[src/rtl/mem_loader.sv]
// mem_loader: streams a valid/ready byte sequence into consecutive RAM cells while holding the CPU off the port.
// Define VERIFY_EN to add a read-back checksum pass that raises err on mismatch.
module mem_loader #(
    parameter int ADDR_W    = 8,
    parameter int DATA_W    = 8,
    parameter int BASE_ADDR = 0
) (
    input  logic              clock,
    input  logic              reset_n,
    input  logic              start,
    input  logic [ADDR_W:0]   length,
    input  logic [DATA_W-1:0] in_data,
    input  logic              in_valid,
    output logic              in_ready,
    output logic [ADDR_W-1:0] adrs,
    output logic [DATA_W-1:0] data,
    output logic              wr_en,
    input  logic [DATA_W-1:0] q,
    output logic              busy,
    output logic              cpu_hold,
    output logic              done,
    output logic              err
);
    localparam logic [ADDR_W-1:0] BASE = ADDR_W'(BASE_ADDR);

    typedef enum logic [1:0] {IDLE, LOAD, VERIFY, DONE} state_t;

    state_t          state;
    logic [ADDR_W:0] count;
    logic [ADDR_W:0] len;

    assign wr_en    = in_valid & in_ready;
    assign data     = in_ready ? in_data : '0;
    assign cpu_hold = busy;

`ifdef VERIFY_EN
    logic [DATA_W-1:0] sum;
    logic [DATA_W-1:0] rsum;
    logic [ADDR_W:0]   vcount;
`else
    logic unused_q;
    assign unused_q = ^q;
    assign err      = 1'b0;
`endif

    always_ff @(posedge clock or negedge reset_n) begin
        if (!reset_n) begin
            state    <= IDLE;
            count    <= '0;
            len      <= '0;
            in_ready <= 1'b0;
            adrs     <= BASE;
            busy     <= 1'b0;
            done     <= 1'b0;
`ifdef VERIFY_EN
            sum      <= '0;
            rsum     <= '0;
            vcount   <= '0;
            err      <= 1'b0;
`endif
        end else begin
            done <= 1'b0;
            case (state)
                IDLE: if (start) begin
                    len   <= length;
                    count <= '0;
                    adrs  <= BASE;
`ifdef VERIFY_EN
                    sum    <= '0;
                    rsum   <= '0;
                    vcount <= '0;
                    err    <= 1'b0;
`endif
                    if (length == '0) begin
                        state <= DONE;
                    end else begin
                        state    <= LOAD;
                        in_ready <= 1'b1;
                        busy     <= 1'b1;
                    end
                end
                LOAD: if (wr_en) begin
                    count <= count + 1'b1;
                    adrs  <= adrs + 1'b1;
`ifdef VERIFY_EN
                    sum <= sum + in_data;
`endif
                    if (count + 1'b1 == len) begin
                        in_ready <= 1'b0;
`ifdef VERIFY_EN
                        state <= VERIFY;
                        adrs  <= BASE;
`else
                        state <= DONE;
                        busy  <= 1'b0;
`endif
                    end
                end
`ifdef VERIFY_EN
                VERIFY: begin
                    vcount <= vcount + 1'b1;
                    adrs   <= adrs + 1'b1;
                    rsum   <= rsum + q;
                    if (vcount + 1'b1 == len) begin
                        state <= DONE;
                        busy  <= 1'b0;
                        err   <= (rsum + q) != sum;
                    end
                end
`endif
                DONE: begin
                    done  <= 1'b1;
                    state <= IDLE;
                end
                default: state <= IDLE;
            endcase
        end
    end
endmodule

[config.mk]
export PLATFORM = asap7
export DESIGN_NAME = mem_loader
export DESIGN_NICKNAME = d
export VERILOG_FILES = /design/src/rtl/mem_loader.sv
export SDC_FILE = /design/constraint.sdc
export NUM_CORES = 1
export LEC_CHECK = 0
export ABC_AREA = 1
export ABC_CLOCK_PERIOD_IN_PS = 370
export BUFFER_PORTS_ARGS = -buffer_cell BUFx2_ASAP7_75t_R
export CAP_MARGIN = 10
export CORE_ASPECT_RATIO = 1.2
export CORE_MARGIN = 1
export CORE_UTILIZATION = 35
export CORNER = TC
export DETAILED_ROUTE_END_ITERATION = 7
export PLACE_DENSITY = 0.62
export REMOVE_ABC_BUFFERS = 1
export SLEW_MARGIN = 20
export SYNTH_ARGS = -nofsm -noshare
export SYNTH_HDL_FRONTEND = slang
export SYNTH_SLANG_ARGS = --single-unit
[constraint.sdc]
# times in ps, capacitances in fF
create_clock -name clock -period 370 [get_ports clock]
set_input_delay 74 -clock clock [delete_from_list [all_inputs] [get_ports clock]]
set_output_delay 74 -clock clock [all_outputs]
set_load 1 [all_outputs]
Word level (Yosys, flattened, before mapping)
Cells that the tools add are included.

storage, ports and cells
  memory bits (writable) = 0
  flip-flop bits (word level) = 30
  latch bits = 0
  memories kept = 0
  memory bits (read-only) = 0

cells by class
  muxes and demuxes = 18
  $mul = 0
  eq/ne operators = 7
  shifts and indexed selects = 0
  add/sub/neg operators = 2
  bitwise logic cells = 1
  magnitude comparators = 0
  div/mod/pow operators = 0
  reduce and logical (&&, ||, !) cells = 7

operators by type and width
  cell                   number
  $mux W8                3
  $mux W9                2
  $pmux W9 S2            1
  $pmux W8 S2            1
  $add A9 B1 Y9 const B  1
  $eq A9 B9 Y1           1
  $logic_not A9 Y1       1
  $add A8 B1 Y8 const B  1
  $mux W2                4
  $ne A2 B2 Y1 const B   4
  $reduce_and A3 Y1      2
  $mux W1                5
  $reduce_and A5 Y1      1
  $pmux W2 S2            1
  $eq A2 B1 Y1 const B   1
  $eq A2 B2 Y1 const B   1
  $logic_not A2 Y1       1
  $pmux W1 S2            1
  $reduce_and A2 Y1      1
  $reduce_bool A2 Y1     1
  $and A1 B1 Y1          1

Longest topological paths before layout
Gate-level depths: netlist (run 1).

  word-level depth = 5
  gate-level depth with buffers = 11
  mapped depth without buffers = 10

Worst setup path after synthesis (run 1)
No wires, ideal clock.

  path type = reg-to-reg
  start = register count[1]
  end = register busy
  path buffers = 0
  arrival = 270.0 ps
  path slack = 72.0 ps
  stages on the path, launching flop included = 11
  setup time = 28.0 ps
  required time = 342.0 ps
  cells stage by stage = DFFASRHQNx1 > NOR2x2 > NAND2x2 > NOR2x1 > NAND2x1 > NAND2x1 > AOI21x1 > NOR2x1 > NAND2x1 > NOR3x1 > OAI21x1

between the ends
  cells in the longest elaborated chain, start to end = 4

ends and longest elaborated chain
  item                                line  source
  start, declared                     29    logic [ADDR_W:0] count;
  start signal, assigned              83    count <= count + 1'b1;
  $add A9 B1 Y9                       88    if (count + 1'b1 == len) begin
  $eq A9 B9 Y1                        88
  $ne A2 B2 Y1 (no source line)       -
  $reduce_and A5 Y1 (no source line)  -
  end signal, assigned                53    busy <= 1'b0;
  end signal, assigned                79    busy <= 1'b1;
  end signal, assigned                95    busy <= 1'b0;
  end, declared                       19    output logic busy,

No other way between the ends.
A chain may end at the register's enable or synchronous reset.

Worst setup path after layout (run 1)
Ends and elaborated chain as after synthesis.

==> results of run 1 <==
==> state kept, by name, indices dropped and copies added, names as in the netlist <==
signal  count
count       9
len         9
adrs        8
state       2
busy        1
done        1
==> per-layer routing <==
metal | vias to the layer above | routed length [um] | GRT usage, %
M1 | 792 | - | -
M2 | 1023 | 183 | 10.60
M3 | 71 | 240 | 10.75
M4 | 22 | 42 | 2.044
M5 | 0 | 18 | 2.229
M6 | 0 | 0 | 0
M7 | - | 0 | 0
==> worst register-to-register path, stage delays in order (launching register included) <==
cell         delay (ps)
DFFASRHQNx1          86
NOR2x2               38
NAND2x2              36
INVx1                16
NAND2x1              21
NAND2x1              19
XOR2x2               33
NAND3x1              21
NOR3x1               19
OAI21x1              14
==> synth_stat cells, drive strengths merged <==
cell        n  share of area [%]
OAI22       2                1.0
OR4         2               0.73
TIELO       1               0.16
OA21        3                1.1
AO22        2               0.93
OR3         5                1.6
TIEHI       1               0.16
DFFASRHQN  30                 40
OAI21      12                5.0
NAND2      29                9.7
AND3        7                2.2
AO21       12                3.7
NOR2       23                7.4
AO32        7                2.9
NAND3       4                2.3
XNOR2       1               0.57
BUF         7                2.2
NOR3        4                2.3
INV        40                6.4
AOI21       6                2.5
XOR2        4                2.3
AND2       13                4.5
==> cell families (layout without fill, tap and decap cells) <==
kind of cell	Yosys count	count (layout)	synth area share [%]
simple gates	87	87	30.51
flops	30	30	40.48
buf+inv	47	89	8.666
other cells	2	31	0.3114
xor+xnor	5	5	2.854
compound gates	44	44	17.18
==> cell type report <==
type | instances | area [um^2] | share of cell area, %
flip-flops and latches | 30 | 11.37 | 32.93
clock buffers | 6 | 0.5395 | 1.562
tie cells | 31 | 1.356 | 3.926
inverters | 40 | 1.808 | 5.234
well taps | 72 | 2.100 | 6.079
multi-input cells | 136 | 14.20 | 41.11
repair buffers | 43 | 3.164 | 9.160
==> how the worst max path moves through the flow <==
stage,start,cells after the start,slack (ps),end
floorplan,start,8,17,adrs[3]
global placement,count[1],9,49,busy
detailed placement,count[1],9,46,busy
CTS,count[1],9,47,busy
global route,state[0],10,34,adrs[2]
finish,count[1],9,49,busy
==> metrics by stage <==
| step | power, mW | cells | hold WS [ps] | instance area [um^2] |
|---|---|---|---|---|
| floorplan | 0.2230 | 237 | 52.84 | 28.74 |
| global placement | 0.2502 | 352 | 59.99 | 34.00 |
| detailed placement | 0.2514 | 352 | 61.25 | 34.00 |
| CTS | 0.3030 | 358 | 40.91 | 34.54 |
| global route | 0.3124 | 358 | 39.11 | 34.54 |
| finish | 0.3004 | 358 | 43.00 | 34.54 |
==> power breakdown <==
part / total [mW] / switching [mW] / internal [mW]
logic: 0.122 / 0.0663 / 0.0552
registers: 0.126 / 0.0207 / 0.106
clock network: 0.0525 / 0.0296 / 0.0228
==> results.md, run 1 <==
* Die Ht at 11.81 um
* Worst slack at placement at 46.27 ps
* HPWL Detailed at 394.9 um
* Status: complete, no violations
* Sequential area share after synthesis at 40.48%
* Gpl congestion at 0.5427
* Setup TNS at 0 ps
* WL final at 484 um
* Worst reg2reg path depth at 9
* Layout area overhead at 22.94%
* CP most frequent cell: NAND2x1
* WL per Instance at 1.352 um
* CP max-delay cell: DFFASRHQNx1
* Port buffer count at 41
* Final WS setup at 48.91 ps
* Drt first pass iters at 3
* Number of max-cap violations at 0
* Vias in the first global route at 1842
* Share of cells above drive strength 1 at 26.92%
* CP Class: reg -> reg
* Final period util at 86.78%
* Diode count at 0
* GRT overflow at 0
* Via/cell ratio at 5.330
* Remaining antenna violation count after routing at 0
* Hold depth at 2
* Worst-path clk slew at 27 ps
* Global-route wire length before repair at 796 um
* Initial drt markers at 35
* Startpoint types: flop
* Final Max Tran Viols at 0
* Die width at 10.18 um
* Reg-to-Reg End: busy
* R2r startpoint: count[1]
* WP buf/inv at 1
* YS warnings at 1
* Synth cell types at 29
* CTS tree: done
* RSZ-0062 raised after global routing: no
* Clk buf depth at 2
* Final min period at 321.1 ps
* Setup Buffers After CTS at 0
* Full die area at 120.2 um^2
* Min-delay src: length[6]
* CTS buffer count at 5
* Lkg Pwr at 23.62 nW
* FMAX at 3114 MHz
* Synthesized flop and latch total at 30
* Final hold viol count at 0
* Crit-path max cell delay at 86 ps
* Crit-path cells: NOR2x2 -> NAND2x2 -> INVx1 -> NAND2x1 -> NAND2x1 -> XOR2x2 -> NAND3x1 -> NOR3x1 -> OAI21x1
* Slew @ Worst Pin at 130.3 ps
* Hold Path Sink: len[6]
* Worst skew pair latency at 49 ps
* Commonest non-fill, non-tap cell in the layout: BUFx2
* Final core utilization at 43.87%
* Post-Syn Instances at 215
* Power Density at 8697 nW/um^2
* # DRC at 0
* Top cell family by delay on the critical path: simple AND/OR/NAND/NOR gates
* GRT Util Overall at 5.225%
* Via count at 1908
* Rel. slew slack at 59.29%
* Initial Util at 35.69%
* Top Ports at 51
* Highest-count cells in the layout ignoring fill and taps: BUFx2, INVx1, DFFASRHQNx1, TIEHIx1, NAND2x1
* FP Rows at 36
* R2R setup slack at 49 ps
* Cell Area, Synth at 28.10 um^2
* Hold WC Path Type: in -> reg
* Clock Sink Count at 30
* Post-CTS sizing at 0
* Required time of the critical path at 400 ps
* CP arrival at 351 ps
* Largest net degree at the start of global routing at 31
* Clock Tree Root: BUFx2
* # nets final at 316
* Final setup violation count at 0
* # fillers at 439
* Crit path capture type: flop
* Post-CTS Hold Buffers at 0
* VDD IR max at 1637 uV
* Clock Skews at 4.186 ps
* Avg Cell Area, Syn at 0.1307 um^2
* H-tree depth at 2
* Crit-path max FO at 7
* Core area at 78.73 um^2
Power figures use the tool's default switching activity.
==> run 2, diff against run 1 <==
- CORE_UTILIZATION: 35 -> 23
- CTS_BUF_LIST: unset -> BUFx8_ASAP7_75t_R
- PLACE_DENSITY: 0.62 -> 0.47
==> run 2 against run 1 <==
First-iteration DRC count down 5.7%. Via count rose by 3.0%. Hold slack improved by 4.9 ps. Clock power is 77% higher. Combinational power about the same. Die area rose by 42%. Sequential power about the same. Critical path type unchanged.
==> results.md, run 2 (synthesis results as in run 1) <==
* Top cell family by delay on the critical path: simple AND/OR/NAND/NOR gates
* Crit-path max cell delay at 83 ps (-3 ps)
* Clk buf depth at 2 (unchanged)
* WL M2 at 232 um (+27%)
* Die Ht at 14.11 um (+19%)
* Via count at 1965 (+3.0%)
* Via/cell ratio at 5.226 (-1.9%)
* Crit-path max FO at 7 (unchanged)
* Startpoint types: flop
* Min-delay src: length[2]
* Worst-path clk slew at 16 ps (-12 ps)
* Largest registers: count x9, len x9, adrs x8
* Worst skew pair latency at 48 ps (-2 ps)
* CTS tree: done
* R2R setup slack at 51 ps (+2 ps)
* # DRC at 0 (unchanged)
* CP startpoint: count[1]
* Full die area at 170.5 um^2 (+42%)
* WL per Instance at 1.481 um (+9.6%)
* H-tree depth at 2 (unchanged)
* Final setup violation count at 0 (unchanged)
* GRT overflow at 0 (unchanged)
* Initial drt markers at 33 (-5.7%)
* Hold WC Path Type: in -> reg
* Remaining antenna violation count after routing at 0 (unchanged)
* Final hold viol count at 0 (unchanged)
* Crit-path cells: NOR2x2 -> NAND2x2 -> INVx1 -> NAND2x1 -> NAND2x1 -> XOR2x2 -> NAND3x1 -> NOR3x1 -> OAI21x1
* Gpl congestion at 0.5237 (-3.5%)
* CP Class: reg -> reg
* CP most frequent cell: NAND2x1
* Commonest non-fill, non-tap cell in the layout: BUFx2
* Die width at 12.09 um (+19%)
* Layout area overhead at 26.78%
* WP buf/inv at 1 (unchanged)
* Largest net degree at the start of global routing at 31 (unchanged)
* Comb pwr share at 35.8% (-4.7 points)
* Lkg Pwr at 24.55 nW (+3.9%)
* Pint at 0.2177 mW (+19%)
* Required time of the critical path at 398 ps (-2 ps)
* Clock power share at 27.2% (+9.7 points)
* FMAX at 3130 MHz (+0.51%)
* CP max-delay cell: DFFASRHQNx1
* Diode count at 0 (unchanged)
* Share of cells above drive strength 1 at 27.08% (+0.16 points)
* HPWL Detailed at 430.8 um (+9.1%)
* Highest-count cells in the layout ignoring fill and taps: BUFx2, INVx1, DFFASRHQNx1, TIEHIx1, NAND2x1
* RSZ-0062 raised after global routing: no
* CTS buffer count at 5 (unchanged)
* Setup TNS at 0 ps (unchanged)
* Power Density at 9611 nW/um^2 (+11%)
* Post-CTS Hold Buffers at 0 (unchanged)
* Post-CTS sizing at 0 (unchanged)
* Initial Util at 23.55% (-12 points)
* GRT Util Overall at 4.111% (-1.1 points)
* Sequential share of power at 37.1% (-5.0 points)
* Drt first pass iters at 2 (-1)
* Top Ports at 51 (unchanged)
* WL final at 557 um (+15%)
* Clock Tree Root: BUFx8
* Final Max Tran Viols at 0 (unchanged)
* Wire length on M4 at 28 um (-33%)
* Sw Ratio at 36.40% (-2.4 points)
* Final min period at 319.5 ps (-1.616 ps)
* Final WS setup at 50.52 ps (+1.616 ps)
* Setup Buffers After CTS at 0 (unchanged)
* R2r startpoint: count[1]
* Rel. slew slack at 57.69% (-1.6 points)
* Vias in the first global route at 1918 (+4.1%)
* Port buffer count at 41 (unchanged)
* Final period util at 86.35% (-0.44 points)
* Routed wl M3 at 274 um (+14%)
* Core area at 119.3 um^2 (+52%)
* Switching power at 0.1246 mW (+6.8%)
* Global-route wire length before repair at 902 um (+13%)
* Clock Skews at 2.709 ps (-1.477 ps)
* Status: complete, no violations
* CP arrival at 347 ps (-4 ps)
* # nets final at 316 (unchanged)
* Number of max-cap violations at 0 (unchanged)
* Slew @ Worst Pin at 135.4 ps (+5.100 ps)
* FP Rows at 44 (+22%)
* Worst slack at placement at 44.12 ps (-2.148 ps)
* Clock Sink Count at 30 (unchanged)
* Crit path capture type: flop
* VDD IR max at 2726 uV (+67%)
run 2: cell count changes in the layout (fill, tap and decap cells not counted):
cell,before,now
BUFx2,46,41
BUFx8,1,6
INVx1,37,38
INVx2,2,3
run 2: path summary, 6_finish.rpt:
path	endpoint	cells after the start
max in group asynchronous	count[7]	1
worst min register to register	busy	1
worst min-delay path	len[2]	2
worst max-delay path	busy	9
worst max register to register	busy	9
min in group asynchronous	done	1
run 2: per-stage QoR:
stage | instances | utilization, % | power (mW) | hold slack, ps | instance area [um^2]
6_report | 376 | 29.85 | 0.3423 | 47.93 | 35.62
5_1_grt | 376 | 29.85 | 0.3556 | 47.75 | 35.62
2_1_floorplan | 237 | - | 0.2230 | 52.84 | 28.74
4_1_cts | 376 | 29.85 | 0.3447 | 48.29 | 35.62
3_5_place_dp | 368 | 28.89 | 0.2523 | 60.62 | 34.47
3_3_place_gp | 368 | 28.89 | 0.2516 | 60.15 | 34.47
run 2: routing by layer:
layer | share of wire [%] | GRT usage [%] | up-vias
M3 | 49 | 8.296 | 62
M5 | 3.8 | 1.680 | 0
M2 | 42 | 8.933 | 1091
M4 | 5.0 | 1.090 | 18
M7 | 0 | 0 | -
M6 | 0 | 0 | 0
M1 | - | - | 794
run 2: area by class of cell:
class,instances,area (um^2)
timing repair buffer,43,3.164
tap,88,2.566
tie,31,1.356
multi-input combinational,136,14.20
inverter,40,1.808
clock inverter,2,0.1021
sequential,30,11.37
clock buffer,6,1.050
fill,585,83.70
run 2: power by group through the flow:
stage,Combinational (mW),Sequential [mW],Clock (mW)
global route,0.130,0.129,0.0969
finish,0.122,0.127,0.0930
floorplan,0.0956,0.127,0
detailed placement,0.123,0.129,0
global placement,0.123,0.129,0
CTS,0.124,0.127,0.0941
run 2: worst register-to-register path: cells and delay by family (launching register included):
kind	cells	stage delay (ps)
and+or+nand+nor	6	156
DFF	1	83
xor gates and xnor gates	1	33
buffers and inverters	1	16
AOI/OAI and AO/OA	1	13
